This run uses the ASAP7 PDK with modified .lib files. The gates' delay, capacitance and power values were changed, so the results differ from those of the original ASAP7. The other PDK files (.lef, .gds, wire RC) are unchanged.

$ cat config.mk
export PLATFORM = asap7
export DESIGN_NAME = program_loader
export DESIGN_NICKNAME = d
export VERILOG_FILES = /design/src/rtl/program_loader.sv
export SDC_FILE = /design/constraint.sdc
export NUM_CORES = 1
export LEC_CHECK = 0
export BC_NLDM_LIB_FILES = /design/modified/asap7sc7p5t_AO_RVT_FF_nldm_211120.lib /design/modified/asap7sc7p5t_INVBUF_RVT_FF_nldm_220122.lib /design/modified/asap7sc7p5t_OA_RVT_FF_nldm_211120.lib /design/modified/asap7sc7p5t_SIMPLE_RVT_FF_nldm_211120.lib /design/modified/asap7sc7p5t_SEQ_RVT_FF_nldm_220123.lib
export BUFFER_PORTS_ARGS = -buffer_cell BUFx2_ASAP7_75t_R
export CORE_MARGIN = 1
export CORE_UTILIZATION = 55
export CORNER = BC
export DETAILED_ROUTE_END_ITERATION = 12
export PLACE_DENSITY = 0.87
export SETUP_SLACK_MARGIN = 10.0
export SLEW_MARGIN = 5
export SYNTH_ARGS = -nofsm -noshare
export SYNTH_HDL_FRONTEND = slang
export SYNTH_SLANG_ARGS = --single-unit
$ cat constraint.sdc
# times in ps, capacitances in fF
create_clock -name clk -period 160 [get_ports clk]
set_input_delay 16 -clock clk [delete_from_list [all_inputs] [get_ports clk]]
set_output_delay 16 -clock clk [all_outputs]
set_load 2 [all_outputs]
$ cat src/rtl/program_loader.sv
// Boot loader: takes a length-prefixed word stream and writes it into instruction memory, holding the core in reset until the load completes.
// Define LOADER_CHECKSUM_EN to require a trailer word equal to the modulo-2^16 sum of the data words.
//
// state   | meaning
// S_LEN   | waiting for the length word
// S_LOAD  | accepting data words, one memory write per accept
// S_CSUM  | waiting for the checksum trailer (LOADER_CHECKSUM_EN only)
// S_FLUSH | one cycle after the final accept, before release
// S_DONE  | load complete, core released (sticky)
// S_ERR   | malformed stream, core held in reset (sticky)
module program_loader #(
  parameter int ADDR_W = 8,
  parameter int WORD_W = 16
) (
  input  logic              clk,
  input  logic              reset,
  input  logic              in_valid,
  input  logic [WORD_W-1:0] in_data,
  output logic              in_ready,
  output logic              im_we,
  output logic [ADDR_W-1:0] im_addr,
  output logic [WORD_W-1:0] im_wdata,
  output logic              cpu_rst,
  output logic              done,
  output logic              err
);

  localparam int unsigned DEPTH = 32'd1 << ADDR_W;

`ifdef LOADER_CHECKSUM_EN
  typedef enum logic [2:0] {S_LEN, S_LOAD, S_CSUM, S_FLUSH, S_DONE, S_ERR} state_t;
`else
  typedef enum logic [2:0] {S_LEN, S_LOAD, S_FLUSH, S_DONE, S_ERR} state_t;
`endif

  state_t state, state_nxt;

  logic [ADDR_W:0]   remaining, remaining_nxt;
  logic [ADDR_W-1:0] index, index_nxt;
  logic              in_ready_nxt, im_we_nxt, cpu_rst_nxt, done_nxt, err_nxt;
  logic [ADDR_W-1:0] im_addr_nxt;
  logic [WORD_W-1:0] im_wdata_nxt;
`ifdef LOADER_CHECKSUM_EN
  logic [WORD_W-1:0] sum, sum_nxt;
`endif

  logic accept, len_ok, last_word;

  // in_ready is registered, so it already encodes whether the current state accepts.
  assign accept    = in_valid && in_ready;
  assign len_ok    = (in_data != '0) && (32'(in_data) <= DEPTH);
  assign last_word = (remaining == (ADDR_W+1)'(1));

  always_ff @(posedge clk) begin
    if (reset) state <= S_LEN;
    else       state <= state_nxt;
  end

  always_comb begin
    state_nxt = state;
    case (state)
      S_LEN:   if (accept) state_nxt = len_ok ? S_LOAD : S_ERR;
      S_LOAD:  if (accept && last_word) begin
`ifdef LOADER_CHECKSUM_EN
        state_nxt = S_CSUM;
`else
        state_nxt = S_FLUSH;
`endif
      end
`ifdef LOADER_CHECKSUM_EN
      S_CSUM:  if (accept) state_nxt = (in_data == sum) ? S_FLUSH : S_ERR;
`endif
      S_FLUSH: state_nxt = S_DONE;
      S_DONE:  state_nxt = S_DONE;
      S_ERR:   state_nxt = S_ERR;
      default: state_nxt = S_ERR;
    endcase
  end

  // Outputs are computed from the next state so that every port comes straight from a flop.
  always_comb begin
`ifdef LOADER_CHECKSUM_EN
    in_ready_nxt = (state_nxt == S_LEN) || (state_nxt == S_LOAD) || (state_nxt == S_CSUM);
    sum_nxt      = sum;
`else
    in_ready_nxt = (state_nxt == S_LEN) || (state_nxt == S_LOAD);
`endif
    im_we_nxt     = 1'b0;
    im_addr_nxt   = im_addr;
    im_wdata_nxt  = im_wdata;
    cpu_rst_nxt   = (state_nxt != S_DONE);
    done_nxt      = (state_nxt == S_DONE);
    err_nxt       = (state_nxt == S_ERR);
    remaining_nxt = remaining;
    index_nxt     = index;
    if (accept) begin
      if (state == S_LEN) begin
        remaining_nxt = in_data[ADDR_W:0];
        index_nxt     = '0;
`ifdef LOADER_CHECKSUM_EN
        sum_nxt       = '0;
`endif
      end else if (state == S_LOAD) begin
        im_we_nxt     = 1'b1;
        im_addr_nxt   = index;
        im_wdata_nxt  = in_data;
        remaining_nxt = remaining - 1'b1;
        // Hold index on the final word so a full-depth load never wraps it.
        if (!last_word) index_nxt = index + 1'b1;
`ifdef LOADER_CHECKSUM_EN
        sum_nxt       = sum + in_data;
`endif
      end
    end
  end

  always_ff @(posedge clk) begin
    if (reset) begin
      in_ready  <= 1'b0;
      im_we     <= 1'b0;
      im_addr   <= '0;
      im_wdata  <= '0;
      cpu_rst   <= 1'b1;
      done      <= 1'b0;
      err       <= 1'b0;
      remaining <= '0;
      index     <= '0;
`ifdef LOADER_CHECKSUM_EN
      sum       <= '0;
`endif
    end else begin
      in_ready  <= in_ready_nxt;
      im_we     <= im_we_nxt;
      im_addr   <= im_addr_nxt;
      im_wdata  <= im_wdata_nxt;
      cpu_rst   <= cpu_rst_nxt;
      done      <= done_nxt;
      err       <= err_nxt;
      remaining <= remaining_nxt;
      index     <= index_nxt;
`ifdef LOADER_CHECKSUM_EN
      sum       <= sum_nxt;
`endif
    end
  end

endmodule

$ cat asap7_excerpts/config.mk
# From asap7/config.mk (excerpt)
# A value set with ?= is a default, which the design's own settings replace.
export DONT_USE_CELLS          = *x1p*_ASAP7* *xp*_ASAP7*
export DONT_USE_CELLS          += SDF* ICG*
export PLACE_DENSITY ?= 0.60
export MIN_ROUTING_LAYER       ?= M2
export MIN_CLK_ROUTING_LAYER   ?= M4
export MAX_ROUTING_LAYER       ?= M7
$ cat asap7_excerpts/tech.lef
# From asap7/lef/asap7_tech_1x_201209.lef (excerpt)
LAYER M2
  TYPE ROUTING ;
  DIRECTION HORIZONTAL ;
  WIDTH 0.018 ;
  PITCH 0.045 0.036 ;
END M2
LAYER M3
  TYPE ROUTING ;
  DIRECTION VERTICAL ;
  PITCH 0.036 ;
  WIDTH 0.018 ;
END M3
LAYER M4
  TYPE ROUTING ;
  DIRECTION HORIZONTAL ;
  PITCH 0.048 ;
  WIDTH 0.024 ;
END M4
LAYER M5
  TYPE ROUTING ;
  DIRECTION VERTICAL ;
  PITCH 0.048 ;
  WIDTH 0.024 ;
END M5
LAYER M6
  TYPE ROUTING ;
  DIRECTION HORIZONTAL ;
  PITCH 0.064 ;
  WIDTH 0.032 ;
END M6
LAYER M7
  TYPE ROUTING ;
  DIRECTION VERTICAL ;
  PITCH 0.064 ;
  WIDTH 0.032 ;
  TYPE ROUTING ;
  DIRECTION VERTICAL ;
END M7
# From asap7/lef/asap7sc7p5t_28_R_1x_220121a.lef (excerpt)
SITE asap7sc7p5t
  CLASS CORE ;
  SIZE 0.054 BY 0.270 ;
END asap7sc7p5t
$ cat asap7_excerpts/setRC.tcl
# From asap7/setRC.tcl (excerpt)
# Resistance in kohm and capacitance in fF, per um of wire. Final timing uses extracted values instead.
set_layer_rc -layer M2 -resistance 4.62311E-02 -capacitance 1.84542E-01
set_layer_rc -layer M3 -resistance 3.63251E-02 -capacitance 1.53955E-01
set_layer_rc -layer M4 -resistance 2.03083E-02 -capacitance 1.89434E-01
set_layer_rc -layer M5 -resistance 1.93005E-02 -capacitance 1.71593E-01
set_layer_rc -layer M6 -resistance 1.18619E-02 -capacitance 1.76146E-01
set_layer_rc -layer M7 -resistance 1.25311E-02 -capacitance 1.47030E-01
set_wire_rc -signal -resistance 3.23151E-02 -capacitance 1.73323E-01
set_wire_rc -clock -resistance 5.13971E-02 -capacitance 1.44549E-01
$ cat asap7_excerpts/modified/cells.lib
/* Modified .lib (not the original ASAP7 values) */
/* Excerpt of the modified library that the flow read. It holds, for a selection of cell families,
   the type with the most total area after synthesis (run 1). It also covers part of the worst setup
   path after synthesis (run 1). Delay tables are given for some arcs of that path, cut to the rows
   and columns near its slews and loads. Further tables are examples, with their first few index
   points only. All files have the units and conditions of the first. Other cells, attributes and
   tables are omitted. */
/* /design/modified/asap7sc7p5t_AO_RVT_FF_nldm_211120.lib (modified) */
library (asap7sc7p5t_AO_RVT_FF_nldm_211120) {
  delay_model : table_lookup;
  capacitive_load_unit (1,ff);
  leakage_power_unit : "1pW";
  time_unit : "1ps";
  voltage_unit : "1V";
  input_threshold_pct_fall : 50;
  input_threshold_pct_rise : 50;
  nom_voltage : 0.77;
  output_threshold_pct_fall : 50;
  output_threshold_pct_rise : 50;
  slew_lower_threshold_pct_fall : 10;
  slew_lower_threshold_pct_rise : 10;
  slew_upper_threshold_pct_fall : 90;
  slew_upper_threshold_pct_rise : 90;
  lu_table_template (delay_template_7x7_x1) {
    variable_1 : input_net_transition;
    variable_2 : total_output_net_capacitance;
  }
  cell (AO21x1_ASAP7_75t_R) {
    area : 0.08748;
    leakage_power () {
      value : 49.2091;
    }
    pin (Y) {
      direction : output;
      function : "(A1 * A2) + (B)";
      timing () {
        related_pin : "A1";
        timing_sense : positive_unate;
        timing_type : combinational;
        cell_rise (delay_template_7x7_x1) {
          index_1 ("5, 10, 20");
          index_2 ("0.72, 1.44, 2.88");
          values ( \
            "8.12163, 9.6199, 12.3035", \
            "8.69992, 10.2006, 12.8807", \
            "9.65738, 11.1855, 13.8941" \
          );
        }
      }
    }
    pin (A1) {
      direction : input;
      capacitance : 0.731609;
    }
    pin (A2) {
      direction : input;
      capacitance : 0.748324;
    }
    pin (B) {
      direction : input;
      capacitance : 0.748666;
    }
  }
}
/* /design/modified/asap7sc7p5t_INVBUF_RVT_FF_nldm_220122.lib (modified) */
library (asap7sc7p5t_INVBUF_RVT_FF_nldm_211120) {
  lu_table_template (delay_template_7x7_x1) {
    variable_1 : input_net_transition;
    variable_2 : total_output_net_capacitance;
  }
  cell (BUFx6f_ASAP7_75t_R) {
    area : 0.1458;
    leakage_power () {
      value : 148.73;
    }
    pin (Y) {
      direction : output;
      function : "A";
      timing () {
        related_pin : "A";
        timing_sense : positive_unate;
        timing_type : combinational;
        cell_rise (delay_template_7x7_x1) {
          index_1 ("5, 10, 20");
          index_2 ("2.88, 5.76");
          values ( \
            "11.4032, 13.1359", \
            "13.0103, 14.7342", \
            "15.5962, 17.3401" \
          );
        }
      }
    }
    pin (A) {
      direction : input;
      capacitance : 1.22651;
    }
  }
  cell (INVx1_ASAP7_75t_R) {
    area : 0.04374;
    leakage_power () {
      value : 24.136;
    }
    pin (Y) {
      direction : output;
      function : "!A";
      timing () {
        related_pin : "A";
        timing_sense : negative_unate;
        timing_type : combinational;
        cell_rise (delay_template_7x7_x1) {
          index_1 ("5, 10");
          index_2 ("0.72, 1.44, 2.88");
          values ( \
            "4.06697, 5.61338, 8.64149", \
            "5.22433, 6.9302, 9.94468" \
          );
        }
      }
    }
    pin (A) {
      direction : input;
      capacitance : 0.642693;
    }
  }
}
/* /design/modified/asap7sc7p5t_OA_RVT_FF_nldm_211120.lib (modified) */
library (asap7sc7p5t_OA_RVT_FF_nldm_211120) {
  lu_table_template (delay_template_7x7_x1) {
    variable_1 : input_net_transition;
    variable_2 : total_output_net_capacitance;
  }
  power_lut_template (power_template_7x7_x1) {
    variable_1 : input_transition_time;
    variable_2 : total_output_net_capacitance;
  }
  cell (OA211x2_ASAP7_75t_R) {
    area : 0.11664;
    leakage_power () {
      value : 80.2051;
    }
    pin (Y) {
      direction : output;
      function : "(A1 * B * C) + (A2 * B * C)";
      timing () {
        related_pin : "A1";
        timing_sense : positive_unate;
        timing_type : combinational;
        cell_rise (delay_template_7x7_x1) {
          index_1 ("5, 10, 20");
          index_2 ("1.44, 2.88");
          values ( \
            "15.8744, 18.2397", \
            "17.0385, 19.3253", \
            "19.2799, 21.6223" \
          );
        }
      }
      internal_power () {
        related_pin : "C";
        when : "(!A1 * A2 * B)";
        rise_power (power_template_7x7_x1) {
          index_1 ("5, 10");
          index_2 ("1.44, 2.88, 5.76");
          values ( \
            "0.232196, 0.238266, 0.247609", \
            "0.230043, 0.235908, 0.245331" \
          );
        }
      }
    }
    pin (A1) {
      direction : input;
      capacitance : 0.600694;
    }
    pin (A2) {
      direction : input;
      capacitance : 0.633165;
    }
    pin (B) {
      direction : input;
      capacitance : 0.485089;
    }
    pin (C) {
      direction : input;
      capacitance : 0.49646;
    }
  }
}
/* /design/modified/asap7sc7p5t_SIMPLE_RVT_FF_nldm_211120.lib (modified) */
library (asap7sc7p5t_SIMPLE_RVT_FF_nldm_250407) {
  lu_table_template (delay_template_7x7) {
    variable_1 : input_net_transition;
    variable_2 : total_output_net_capacitance;
  }
  power_lut_template (power_template_7x7) {
    variable_1 : input_transition_time;
    variable_2 : total_output_net_capacitance;
  }
  cell (AND2x2_ASAP7_75t_R) {
    area : 0.08748;
    pin (Y) {
      direction : output;
      function : "(A * B)";
      timing () {
        related_pin : "B";
        timing_sense : positive_unate;
        timing_type : combinational;
        cell_rise (delay_template_7x7) {
          index_1 ("5, 10, 20");
          index_2 ("1.44, 2.88, 5.76");
          values ( \
            "10.4779, 12.2861, 15.3951", \
            "11.5253, 13.3257, 16.4444", \
            "13.4453, 15.2447, 18.3781" \
          );
        }
      }
    }
    pin (A) {
      direction : input;
      capacitance : 0.689943;
    }
    pin (B) {
      direction : input;
      capacitance : 0.703953;
    }
  }
  cell (AND3x1_ASAP7_75t_R) {
    area : 0.08748;
    cell_leakage_power : 37.3997;
    leakage_power () {
      value : 37.3997;
    }
    pin (Y) {
      direction : output;
      function : "(A * B * C)";
    }
    pin (A) {
      direction : input;
      capacitance : 0.797053;
    }
    pin (B) {
      direction : input;
      capacitance : 0.747185;
    }
    pin (C) {
      direction : input;
      capacitance : 0.787409;
    }
  }
  cell (AND4x1_ASAP7_75t_R) {
    area : 0.10206;
    pin (Y) {
      direction : output;
      function : "(A * B * C * D)";
      timing () {
        related_pin : "A";
        timing_sense : positive_unate;
        timing_type : combinational;
        cell_rise (delay_template_7x7) {
          index_1 ("10, 20, 40");
          index_2 ("1.44, 2.88, 5.76");
          values ( \
            "16.6146, 20.0932, 26.1417", \
            "18.4709, 21.9389, 27.9934", \
            "21.2345, 24.8031, 30.9581" \
          );
        }
      }
    }
    pin (A) {
      direction : input;
      capacitance : 0.80226;
    }
    pin (B) {
      direction : input;
      capacitance : 0.748908;
    }
    pin (C) {
      direction : input;
      capacitance : 0.746775;
    }
    pin (D) {
      direction : input;
      capacitance : 0.768668;
    }
  }
  cell (AND5x2_ASAP7_75t_R) {
    area : 0.2916;
    pin (Y) {
      direction : output;
      function : "(A * B * C * D * E)";
      timing () {
        related_pin : "D";
        timing_sense : positive_unate;
        timing_type : combinational;
        cell_rise (delay_template_7x7) {
          index_1 ("10, 20");
          index_2 ("5.76, 11.52");
          values ( \
            "26.4388, 32.97", \
            "27.5846, 34.1178" \
          );
        }
      }
    }
    pin (A) {
      direction : input;
      capacitance : 1.32569;
    }
    pin (B) {
      direction : input;
      capacitance : 1.26709;
    }
    pin (C) {
      direction : input;
      capacitance : 1.30588;
    }
    pin (D) {
      direction : input;
      capacitance : 1.26525;
    }
    pin (E) {
      direction : input;
      capacitance : 1.25095;
    }
  }
  cell (NAND2x1_ASAP7_75t_R) {
    area : 0.08748;
    cell_leakage_power : 46.7346;
    leakage_power () {
      value : 46.7346;
    }
    pin (Y) {
      direction : output;
      function : "(!A) + (!B)";
      timing () {
        related_pin : "A";
        timing_sense : negative_unate;
        timing_type : combinational;
        cell_rise (delay_template_7x7) {
          index_1 ("5, 10, 20");
          index_2 ("0.72, 1.44");
          values ( \
            "5.9713, 7.51304", \
            "7.23336, 8.78431", \
            "9.46661, 11.312" \
          );
        }
      }
      internal_power () {
        related_pin : "B";
        rise_power (power_template_7x7) {
          index_1 ("5, 10");
          index_2 ("0.72, 1.44");
          values ( \
            "0.230503, 0.252014", \
            "0.210232, 0.228896" \
          );
        }
      }
    }
    pin (A) {
      direction : input;
      capacitance : 1.11135;
    }
    pin (B) {
      direction : input;
      capacitance : 1.11297;
    }
  }
  cell (NOR2x1_ASAP7_75t_R) {
    area : 0.08748;
    cell_leakage_power : 22.019;
    leakage_power () {
      value : 22.019;
    }
    pin (Y) {
      direction : output;
      function : "(!A * !B)";
      timing () {
        related_pin : "A";
        timing_sense : negative_unate;
        timing_type : combinational;
        cell_rise (delay_template_7x7) {
          index_1 ("5, 10");
          index_2 ("0.72, 1.44");
          values ( \
            "5.07968, 6.49394", \
            "5.9921, 7.4515" \
          );
        }
      }
    }
    pin (A) {
      direction : input;
      capacitance : 1.02407;
    }
    pin (B) {
      direction : input;
      capacitance : 1.03794;
    }
  }
  cell (OR2x2_ASAP7_75t_R) {
    area : 0.08748;
    pin (Y) {
      direction : output;
      function : "(A) + (B)";
      timing () {
        related_pin : "A";
        timing_sense : positive_unate;
        timing_type : combinational;
        cell_rise (delay_template_7x7) {
          index_1 ("10, 20");
          index_2 ("1.44, 2.88, 5.76");
          values ( \
            "10.2989, 11.8258, 14.5297", \
            "12.2108, 13.7378, 16.4345" \
          );
        }
      }
    }
    pin (A) {
      direction : input;
      capacitance : 0.769319;
    }
    pin (B) {
      direction : input;
      capacitance : 0.766536;
    }
  }
  cell (OR3x1_ASAP7_75t_R) {
    area : 0.08748;
    cell_leakage_power : 46.5963;
    leakage_power () {
      value : 46.5963;
    }
    pin (Y) {
      direction : output;
      function : "(A) + (B) + (C)";
    }
    pin (A) {
      direction : input;
      capacitance : 0.875951;
    }
    pin (B) {
      direction : input;
      capacitance : 0.821671;
    }
    pin (C) {
      direction : input;
      capacitance : 0.865999;
    }
  }
  cell (XNOR2x1_ASAP7_75t_R) {
    area : 0.17496;
    cell_leakage_power : 144.517;
    leakage_power () {
      value : 144.517;
    }
    pin (Y) {
      direction : output;
      function : "(A * B) + (!A * !B)";
    }
    pin (A) {
      direction : input;
      capacitance : 1.71484;
    }
    pin (B) {
      direction : input;
      capacitance : 1.73322;
    }
  }
  cell (XNOR2x2_ASAP7_75t_R) {
    area : 0.16038;
    pin (Y) {
      direction : output;
      function : "(A * B) + (!A * !B)";
      timing () {
        related_pin : "B";
        timing_sense : non_unate;
        timing_type : combinational;
        cell_rise (delay_template_7x7) {
          index_1 ("10, 20");
          index_2 ("1.44, 2.88");
          values ( \
            "15.4411, 17.05", \
            "17.3114, 18.9194" \
          );
        }
      }
    }
    pin (A) {
      direction : input;
      capacitance : 1.10388;
    }
    pin (B) {
      direction : input;
      capacitance : 1.03463;
    }
  }
}
/* /design/modified/asap7sc7p5t_SEQ_RVT_FF_nldm_220123.lib (modified) */
library (asap7sc7p5t_SEQ_RVT_FF_nldm_220123) {
  lu_table_template (delay_template_7x7) {
    variable_1 : input_net_transition;
    variable_2 : total_output_net_capacitance;
  }
  power_lut_template (passive_power_template_7x1) {
    variable_1 : input_transition_time;
  }
  cell (DFFHQNx1_ASAP7_75t_R) {
    area : 0.2916;
    leakage_power () {
      value : 90.4188;
    }
    pin (QN) {
      direction : output;
      function : "IQN";
      timing () {
        related_pin : "CLK";
        timing_sense : non_unate;
        timing_type : rising_edge;
        cell_rise (delay_template_7x7) {
          index_1 ("5, 10");
          index_2 ("2.88, 5.76, 11.52");
          values ( \
            "43.8089, 53.199, 69.636", \
            "45.3944, 54.8056, 71.2561" \
          );
        }
      }
    }
    pin (CLK) {
      direction : input;
      capacitance : 0.720374;
      internal_power () {
        when : "(!D * !QN)";
        fall_power (passive_power_template_7x1) {
          index_1 ("5, 10, 20");
          values ( \
            "0.569352, 0.564756, 0.560666" \
          );
        }
      }
    }
    pin (D) {
      direction : input;
      capacitance : 0.857463;
    }
    ff (IQN,IQNN) {
      clocked_on : "CLK";
      next_state : "!D";
    }
  }
}
The following results are with the modified .lib, not the original.
### The excerpt's cells in the synthesized netlist (run 1)

Instances and area:

| cell type | number | area of all instances (um^2) |
|---|---|---|
| DFFHQNx1 | 48 | 13.997 |
| OA211x2 | 25 | 2.916 |
| NAND2x1 | 29 | 2.537 |
| INVx1 | 44 | 1.925 |
| OR3x1 | 10 | 0.875 |
| AND3x1 | 9 | 0.787 |
| AND2x2 | 8 | 0.700 |
| AO21x1 | 7 | 0.612 |
| BUFx6f | 4 | 0.583 |
| NOR2x1 | 6 | 0.525 |
| AND4x1 | 5 | 0.510 |
| OR2x2 | 5 | 0.437 |
| XNOR2x1 | 2 | 0.350 |
| XNOR2x2 | 2 | 0.321 |
| AND5x2 | 1 | 0.292 |
| types not in the excerpt (22) | 56 | 6.590 |
| all cells | 261 | 33.957 |

### Slew, load and delay along the worst setup path after synthesis (run 1)

No wires, ideal clock.

| launch | value |
|---|---|
| path type | flip-flop to flip-flop |
| clock arrival at the launching flip-flop | 0.0 ps |

Arc by arc:

| cell type | pins | edges | slew at the input (ps) | load (fF) | arc delay (ps) | output arrival (ps) |
|---|---|---|---|---|---|---|
| DFFHQNx1 | CLK -> QN | rise -> rise | 0.0 | 4.51 | 47.5 | 47.5 |
| AND4x1 | A -> Y | rise -> rise | 36.0 | 2.01 | 22.1 | 69.6 |
| AND5x2 | D -> Y | rise -> rise | 13.4 | 3.92 | 24.7 | 94.4 |
| OR2x2 | A -> Y | rise -> rise | 14.0 | 4.81 | 14.4 | 108.8 |
| XNOR2x2 | B -> Y | rise -> rise | 11.4 | 0.70 | 14.9 | 123.6 |
| AND2x2 | B -> Y | rise -> rise | 4.8 | 0.86 | 9.7 | 133.3 |

| end of the path | value |
|---|---|
| arrival time | 133.3 ps |
| data required time | 144.7 ps |
| slack | 11.3 ps |

The following results are with the modified .lib, not the original.
==> impl_metrics.tcl, run 1 <==
set metrics [dict create \
    status "completed" \
    synth.net_count 280 \
    synth_top_area_cell "DFFHQNx1" \
    place_congestion 0.516 \
    drt_first_pass_iters 3 \
    crit_type "flop to flop" \
    viasPerCell 6.37 \
    gr-max-usage-layer "M2" \
    use_m3_pct 16.4 \
    power_frac_seq_pct 49.9 \
    antenna_left 0 \
    synth-async-reset-ratio_pct 0 \
    slew_viol_final 0 \
    final_nets 384 \
    core_um2 59.2 \
    grtUsagem2_pct 19.4 \
    layout_commonest_cell "BUFx2" \
    fp.dieW_um 9.86 \
    cts_tree "built" \
    p_int_mw 0.456 \
    wl_um 713 \
    die_h_um 9.86 \
    fin_tns_setup_ps 0 \
    grt_pass1_vias 2421 \
    ys_top_cells_by_area "DFFHQNx1 (41%), OA211x2 (8.6%), NAND2x1 (7.5%), INVx1 (5.7%), OAI21x1 (2.7%)" \
    critPathMaxFanout 8 \
    hpwl_um 454 \
    synth_simple_gate_area_share_pct 25.5 \
    drc 0 \
    grt_max_degree 31 \
    netSwitchingFraction_pct 38.5 \
    postSynthCellCount 261 \
    cts-root-buf "BUFx2" \
    skew_ps 5.39 \
    hold_violations 0 \
    avgRoutedWirePerCell_um 1.69 \
    hp-class "input port to flop" \
    worst_slew_pin_slew_ps 61.8 \
    ys_types 37 \
    clkPwrFrac_pct 31.8 \
    grt_usage_pct 8.44 \
    grt_pass1_wl_um 1090 \
    grt-ovfl-total 0 \
    synth_compound_area_share_pct 19.5 \
    synth_warnings 1 \
    netlist_area_um2 34.0 \
    num_rows 28 \
    cp.arrival_ps 191 \
    clkSinkCount 48 \
    drv_cap 0 \
    synth_comb_area_leader "simple AND/OR/NAND/NOR gates" \
    drive_gt1_share_pct 51.1 \
    finalCriticalPeriod_ps 155 \
    cts.htree.levels 2 \
    vias 2688 \
    critPathCaptureType "flop" \
    slew_headroom_pct 80.7 \
    synth_ff_type "DFFHQNx1" \
    rsz0062_at_grt "yes" \
    total_power_mw 0.742 \
    drt-initial-drc-count 55 \
    powerDensity_nw_per_um2 16900 \
    max-vdd-ir-drop_v 0.00613 \
    synthXorXnorAreaFrac_pct 1.98 \
    clk_latency_ps 47 \
    cts_buffers 5 \
    layout_common_cells "BUFx2 (85), DFFHQNx1 (44), INVx1 (42)" \
    critPathLaunchType "flop" \
    power.leakage_nw 19.0 \
    fin_crit_sh_pct 97.0 \
    p_switching_mw 0.286 \
    setup_viol 0 \
    max_freq_mhz 6450 \
    clk_pin_slew_worst_paths_ps 45 \
    synth_fa_ha_area_share_pct 0 \
    port_buffers 47 \
    diodes 0 \
    syn_to_final_growth_pct 29.4 \
    critPathRequiredTime_ps 196 \
    dieArea_um2 97.2 \
    seq_area_frac_synth_pct 41.2 \
    ioPinCount 48 \
    initial_utilization_pct 57.4 \
    synth.avg_cell_area_um2 0.130 \
    ys_seq_elements 48 \
    cts_buffer_depth 2 \
    m4_usage_pct 2.46 \
    synth_top_area_share_pct 41.2 \
    combPwrFrac_pct 18.3 \
]
## registers in the layout, indices dropped and copies added (netlist names), 3 cells and up
signal     cells
im_wdata      16
im_addr        8
remaining      9
state          3
index          8
## per-layer routing
layer  routed length [um]  vias up
M6                      0        0
M2                    247     1385
M4                     83       28
M5                     28        0
M7                      0        -
M3                    353      191
M1                      -     1084
## cell families (layout without fill, tap and decap cells)
logic type / after synthesis / count (layout)
compound gates: 57 / 57
xor+xnor: 4 / 4
simple gates: 90 / 90
flops: 48 / 48
buf+inv: 62 / 167
## synth_stat cells, types with 2 or more instances
cell type  count
OA211x2       25
BUFx3          2
INVx2          2
OR4x1          7
OA21x2         2
AO22x1         3
INVx1         44
XNOR2x1        2
BUFx6f         4
AND2x2         8
AO221x1        4
AO32x1         2
BUFx12f        2
AND3x1         9
OR3x1         10
OAI21x1        8
NOR2x1         6
DFFHQNx1      48
AND4x1         5
AND2x4         2
BUFx4f         3
OR2x2          5
AND5x1         2
AO21x1         7
XNOR2x2        2
AOI21x1        5
NAND2x1       29
BUFx2          4
## stage by stage
| step | utilization (%) | area [um2] | hold WS [ps] | setup slack (ps) | cells |
|---|---|---|---|---|---|
| 2_1_floorplan | - | 34.0 | 19.7 | 11.3 | 261 |
| 3_3_place_gp | 65.4 | 38.7 | 36.4 | 7.02 | 366 |
| 3_5_place_dp | 65.4 | 38.7 | 36.4 | 3.85 | 366 |
| 4_1_cts | 71.3 | 42.2 | 0.560 | 7.79 | 408 |
| 5_1_grt | 74.2 | 43.9 | 2.61 | 2.43 | 422 |
| 6_report | 74.2 | 43.9 | 2.82 | 4.84 | 422 |
## final cells by class
class                           count  area [um2]
Timing Repair Buffer              112        9.07
Clock buffer                        5       0.365
Multi-Input combinational cell    151        16.4
Tap cell                           56        1.63
Inverter                           47        2.14
Clock inverter                      3       0.292
Sequential cell                    48        14.1
Fill cell                         276        15.3
## worst max-delay path: stages, from the launching register on
cell and delay [ps]:
DFFHQNx2 58, NAND2x2 9, OR4x2 31, BUFx12f 20, NAND2x1 7, OA211x2 17
## what timing repair did
item / 4_1_cts / 5_1_grt
hold buffers: 34 / 0
gates resized for setup: 9 / 11
setup endpoints to repair: 24 / 27
gates cloned: 0 / 2
pin swaps: 1 / 18
hold endpoints to repair: 29 / 0
setup buffers: 0 / 12
## worst paths after layout
| check | from | end | slack [ps] | depth (start not counted) |
|---|---|---|---|---|
| max | state[2] | im_wdata[4] | 5 | 5 |
| max reg2reg | state[2] | im_wdata[4] | 5 | 5 |
| min reg2reg | index[7] | index[7] | 45 | 3 |
| min | in_data[2] | remaining[2] | 3 | 5 |
## power groups by stage
stage	clock [mW]	combinational, mW	sequential (mW)
2_1_floorplan	0	0.0831	0.383
3_3_place_gp	0	0.109	0.382
3_5_place_dp	0	0.110	0.383
4_1_cts	0.237	0.124	0.370
5_1_grt	0.248	0.141	0.371
6_report	0.236	0.136	0.371
(Power assumes the default switching activity.)
==> run 2, diff against run 1 <==
--- a/config.mk
+++ b/config.mk
@@ -10,6 +10,7 @@
 export CORE_MARGIN = 1
 export CORE_UTILIZATION = 55
 export CORNER = BC
+export CTS_CLUSTER_SIZE = 14
 export DETAILED_ROUTE_END_ITERATION = 12
 export PLACE_DENSITY = 0.87
 export SETUP_SLACK_MARGIN = 10.0
==> constraint.sdc (replaced) <==
# times in ps, capacitances in fF
create_clock -name clk -period 160 [get_ports clk]
set_input_delay 8 -clock clk [delete_from_list [all_inputs] [get_ports clk]]
set_output_delay 8 -clock clk [all_outputs]
set_load 2 [all_outputs]
The following results are with the modified .lib, not the original.
==> impl_metrics.tcl, run 2 (synthesis results as in run 1) <==
set metrics [dict create \
    vias 2734 \
    grt-ovfl-total 0 \
    drv_cap 0 \
    diodes 0 \
    cts-root-buf "BUFx2" \
    hold_violations 1 \
    fin_crit_sh_pct 95.5 \
    clk_latency_ps 48 \
    ioPinCount 48 \
    r2r-start "state[1]" \
    m4_wirelength_um 77 \
    core_um2 59.2 \
    grt_pass1_vias 2495 \
    cts.htree.levels 2 \
    cts_tree "built" \
    finalCriticalPeriod_ps 153 \
    drt-initial-drc-count 37 \
    status "finished with violations" \
    dieArea_um2 97.2 \
    slowest_stage "DFFHQNx2" \
    num_rows 28 \
    critPathMaxFanout 8 \
    cts_buffer_depth 2 \
    cts_buffers 5 \
    critPathRequiredTime_ps 197 \
    reg_top3 "im_wdata x16, remaining x9" \
    layout_common_cells "BUFx2 (94), DFFHQNx1 (44), INVx1 (43)" \
    r2r_cells 5 \
    hp-class "input port to flop" \
    place_congestion 0.516 \
    port_buffers 47 \
    critPathLaunchType "flop" \
    grt_max_degree 31 \
    initial_utilization_pct 57.4 \
    powerDensity_nw_per_um2 16900 \
    crit_type "flop to flop" \
    clkSinkCount 48 \
    cpPeakStageDelay_ps 57 \
    die_h_um 9.86 \
    fp.dieW_um 9.86 \
    max-vdd-ir-drop_v 0.00505 \
    grt_pass1_wl_um 1130 \
    hold_ws_ps -0.111 \
    rsz0062_at_grt "yes" \
    skew_ps 6.57 \
    final_nets 390 \
    hold_start "in_data[12]" \
    rrSetupSlack_ps 7 \
    wl_um 705 \
    wl_m3_um 336 \
    critPathCaptureType "flop" \
    drive_gt1_share_pct 50.0 \
    m2_length_um 255 \
    slew_headroom_pct 81.7 \
    crit_chain "NAND2x2 > OR4x2 > BUFx12f > NAND2x1 > OA211x2" \
    setup_viol 0 \
    slew_viol_final 0 \
    top_register "im_wdata" \
    cp.arrival_ps 190 \
    reg2reg_to "im_wdata[4]" \
    worst_slew_pin_slew_ps 58.4 \
    avgRoutedWirePerCell_um 1.65 \
    worst_hold_path.num_cells 4 \
    critPathBufInv 1 \
    path_delay_family "flip-flops" \
    drc 0 \
    largest_reg_flops 16 \
    clk_pin_slew_worst_paths_ps 45 \
    antenna_left 0 \
    hold_end "im_wdata[12]" \
    routed.top_layer "M5" \
    syn_to_final_growth_pct 29.5 \
    hpwl_um 454 \
    power.leakage_nw 18.9 \
    viasPerCell 6.39 \
    layout_commonest_cell "BUFx2" \
    drt_first_pass_iters 3 \
    fin_tns_setup_ps 0 \
    grt_usage_pct 8.81 \
    max_freq_mhz 6540 \
    violations "hold timing" \
]
run 2: changes by cell type in the layout (fill, tap and decap cells not counted), sizes merged:
cell,before,now
BUF,117,123
run 2: worst max path at each step:
stage	from	cells after the start	slack, ps	endpoint
floorplan	remaining[2]	5	11	index[3]
global placement	state[2]	6	7	remaining[8]
detailed placement	state[2]	6	4	remaining[8]
CTS	state[2]	5	9	im_wdata[6]
global route	state[1]	5	3	im_wdata[2]
finish	state[1]	5	7	im_wdata[4]
run 2: final cells by class:
class                           count  area, um2
Tap cell                           56       1.63
Clock buffer                        5      0.365
Timing Repair Buffer              118       9.45
Fill cell                         269       15.2
Multi-Input combinational cell    151       16.0
Sequential cell                    48       14.1
Clock inverter                      3      0.292
Inverter                           47       2.13
run 2: metrics by stage:
step	power, mW	instance area (um2)	util, %	worst slack (ps)	cells
after floorplan	0.466	34.0	-	11.3	261
after global placement	0.492	38.7	65.4	7.02	366
after detailed placement	0.493	38.7	65.4	3.85	366
after CTS	0.734	42.4	71.7	8.92	415
after global routing	0.763	44.0	74.3	3.00	428
final	0.743	44.0	74.3	7.13	428
run 2: what timing repair did:
item | CTS | global route
gates cloned | 0 | 1
hold buffers | 41 | 1
endpoints found under the setup margin | 23 | 27
setup buffers | 0 | 11
hold endpoints to repair | 35 | 1
pin swaps | 0 | 13
gates resized for setup | 5 | 7
run 2: power by group:
part,leakage [nW],total (mW),internal [mW],switching (mW)
clock network,0.293,0.235,0.0388,0.197
registers,4.82,0.370,0.361,0.00924
logic,13.8,0.137,0.0575,0.0796
run 2: worst reg2reg max path, stage delays in order (launching register included):
cell,delay [ps]
DFFHQNx2,57
NAND2x2,11
OR4x2,30
BUFx12f,21
NAND2x1,8
OA211x2,17
run 2: metal layers:
layer  GRT usage, %  up-vias
M4             2.41       32
M7                0        -
M3             17.3      182
M5             3.12        0
M1                -     1096
M6                0        0
M2             20.1     1424
==> run 3, diff against run 2 <==
--- a/config.mk
+++ b/config.mk
@@ -13,6 +13,7 @@
 export CTS_CLUSTER_SIZE = 14
 export DETAILED_ROUTE_END_ITERATION = 12
 export PLACE_DENSITY = 0.87
+export REMOVE_ABC_BUFFERS = 1
 export SETUP_SLACK_MARGIN = 10.0
 export SLEW_MARGIN = 5
 export SYNTH_ARGS = -nofsm -noshare
==> constraint.sdc (replaced) <==
# times in ps, capacitances in fF
create_clock -name clk -period 180 [get_ports clk]
set_input_delay 9 -clock clk [delete_from_list [all_inputs] [get_ports clk]]
set_output_delay 9 -clock clk [all_outputs]
set_load 2 [all_outputs]
The following results are with the modified .lib, not the original.
==> impl_metrics.tcl, run 3 (synthesis results as in run 1) <==
set metrics [dict create \
    largest_reg_flops 16 \
    final_nets 365 \
    drt_first_pass_iters 3 \
    worst_hold_path.num_cells 6 \
    cts_tree "built" \
    grt_pass1_wl_um 1050 \
    core_um2 59.2 \
    gr-max-usage-layer "M2" \
    cp.arrival_ps 201 \
    status "completed" \
    place_congestion 0.538 \
    wl_um 640 \
    fp.dieW_um 9.86 \
    top_register "im_wdata" \
    power.leakage_nw 16.7 \
    grt_pass1_vias 2351 \
    post_cts_resized 0 \
    diodes 0 \
    rsz0062_at_grt "no" \
    cpPeakStageDelay_ps 55 \
    clkSinkCount 48 \
    cts.htree.levels 2 \
    critPathCaptureType "flop" \
    drt-initial-drc-count 42 \
    clk_pin_slew_worst_paths_ps 39 \
    grt_usage_pct 8.18 \
    drc 0 \
    vias 2521 \
    ioPinCount 48 \
    initial_utilization_pct 57.4 \
    clkPwrFrac_pct 30.0 \
    power_frac_seq_pct 53.0 \
    fin_crit_sh_pct 91.9 \
    crit_type "flop to flop" \
    layout_commonest_cell "BUFx2" \
    hpwl_um 455 \
    slowest_stage "DFFHQNx1" \
    grt-ovfl-total 0 \
    cts_buffers 5 \
    hold_violations 0 \
    r2r_cells 5 \
    worst_slew_pin_slew_ps 117 \
    drv_cap 0 \
    fin_tns_setup_ps 0 \
    clk_latency_ps 45 \
    max-vdd-ir-drop_v 0.00474 \
    powerDensity_nw_per_um2 15100 \
    layout_common_cells "BUFx2 (88), DFFHQNx1 (48), INVx1 (44)" \
    antenna_left 0 \
    syn_to_final_growth_pct 21.4 \
    crit_chain "NAND2x2 > OR4x2 > BUFx6f > NAND2x1 > OA211x2" \
    critPathMaxFanout 15 \
    critPathBufInv 1 \
    m4_usage_pct 2.66 \
    hold_end "remaining[5]" \
    num_rows 28 \
    netSwitchingFraction_pct 37.1 \
    slew_headroom_pct 63.5 \
    port_buffers 47 \
    slew_viol_final 0 \
    hp-class "input port to flop" \
    hold_start "in_data[5]" \
    combPwrFrac_pct 17.0 \
    finalCriticalPeriod_ps 165 \
    cts-root-buf "BUFx2" \
    critPathLaunchType "flop" \
    fin_util_pct 69.7 \
    avgRoutedWirePerCell_um 1.60 \
    path_delay_family "flip-flops" \
    cts_buffer_depth 2 \
    reg2reg_to "im_addr[7]" \
    die_h_um 9.86 \
    dieArea_um2 97.2 \
    reg_top3 "im_wdata x16, remaining x9" \
    viasPerCell 6.29 \
    hold_ws_ps 2.37 \
    grtUsagem2_pct 18.5 \
    max_freq_mhz 6050 \
    grt_max_degree 31 \
    p_switching_mw 0.231 \
    finalInstanceArea_um2 41.2 \
    rrSetupSlack_ps 15 \
    post_dp_cell_area_um2 38.1 \
    critPathRequiredTime_ps 215 \
    use_m3_pct 16.2 \
    setup_viol 0 \
    skew_ps 4.63 \
    r2r-start "state[2]" \
    p_int_mw 0.391 \
    drive_gt1_share_pct 44.1 \
]
==> run 3: changes by cell type in the layout (fill, tap and decap cells not counted), moves of 4 or more <==
cell      previous run  this run
BUFx3               25         7
BUFx2               94        88
DFFHQNx1            44        48
DFFHQNx2             4         0
==> run 3: metal layers <==
metal	vias up	routed length (um)
M1	1044	-
M2	1322	252
M3	125	298
M4	30	64
M5	0	24
M6	0	0
M7	-	0
==> run 3: tightest hold or removal path, delay by kind of cell <==
family,cells,cell delay [ps]
buf+inv,3,29
simple gates,2,16
compound gates,1,8
==> run 3: final cells by class <==
| cell class | instances | area (um2) |
|---|---|---|
| fill | 318 | 18.0 |
| multi-input combinational | 151 | 15.9 |
| clock inverter | 1 | 0.102 |
| inverter | 47 | 2.11 |
| tap | 56 | 1.63 |
| timing repair buffer | 93 | 7.10 |
| sequential | 48 | 14.0 |
| clock buffer | 5 | 0.365 |
==> run 3: power groups by stage <==
stage | registers, mW | clock network [mW] | logic (mW)
6_report | 0.329 | 0.187 | 0.106
5_1_grt | 0.330 | 0.199 | 0.110
4_1_cts | 0.329 | 0.188 | 0.105
3_5_place_dp | 0.341 | 0 | 0.0921
3_3_place_gp | 0.341 | 0 | 0.0912
2_1_floorplan | 0.342 | 0 | 0.0664
==> run 3: what timing repair did <==
action                                  CTS  global route
setup buffers                             0             0
hold buffers                             35             1
endpoints found under the hold margin    29             1
endpoints found under the setup margin    0             0
==> run 3: worst max path at each step <==
stage                     slack [ps]  cells past startpoint           to     start
after detailed placement          20                      5  im_wdata[0]  state[2]
after floorplan                   10                      5     index[1]  state[2]
after global placement            24                      5     index[4]  in_ready
after CTS                         17                      5  im_wdata[0]  state[2]
after global routing              12                      5  im_wdata[0]  state[2]
final                             15                      5   im_addr[7]  state[2]
==> run 3: metrics by stage <==
stage          worst slack (ps)  power, mW  cells
3_5_place_dp               20.3      0.433    359
5_1_grt                    11.8      0.639    401
6_report                   14.7      0.622    401
2_1_floorplan              9.95      0.408    246
3_3_place_gp               24.1      0.432    359
4_1_cts                    17.4      0.622    400
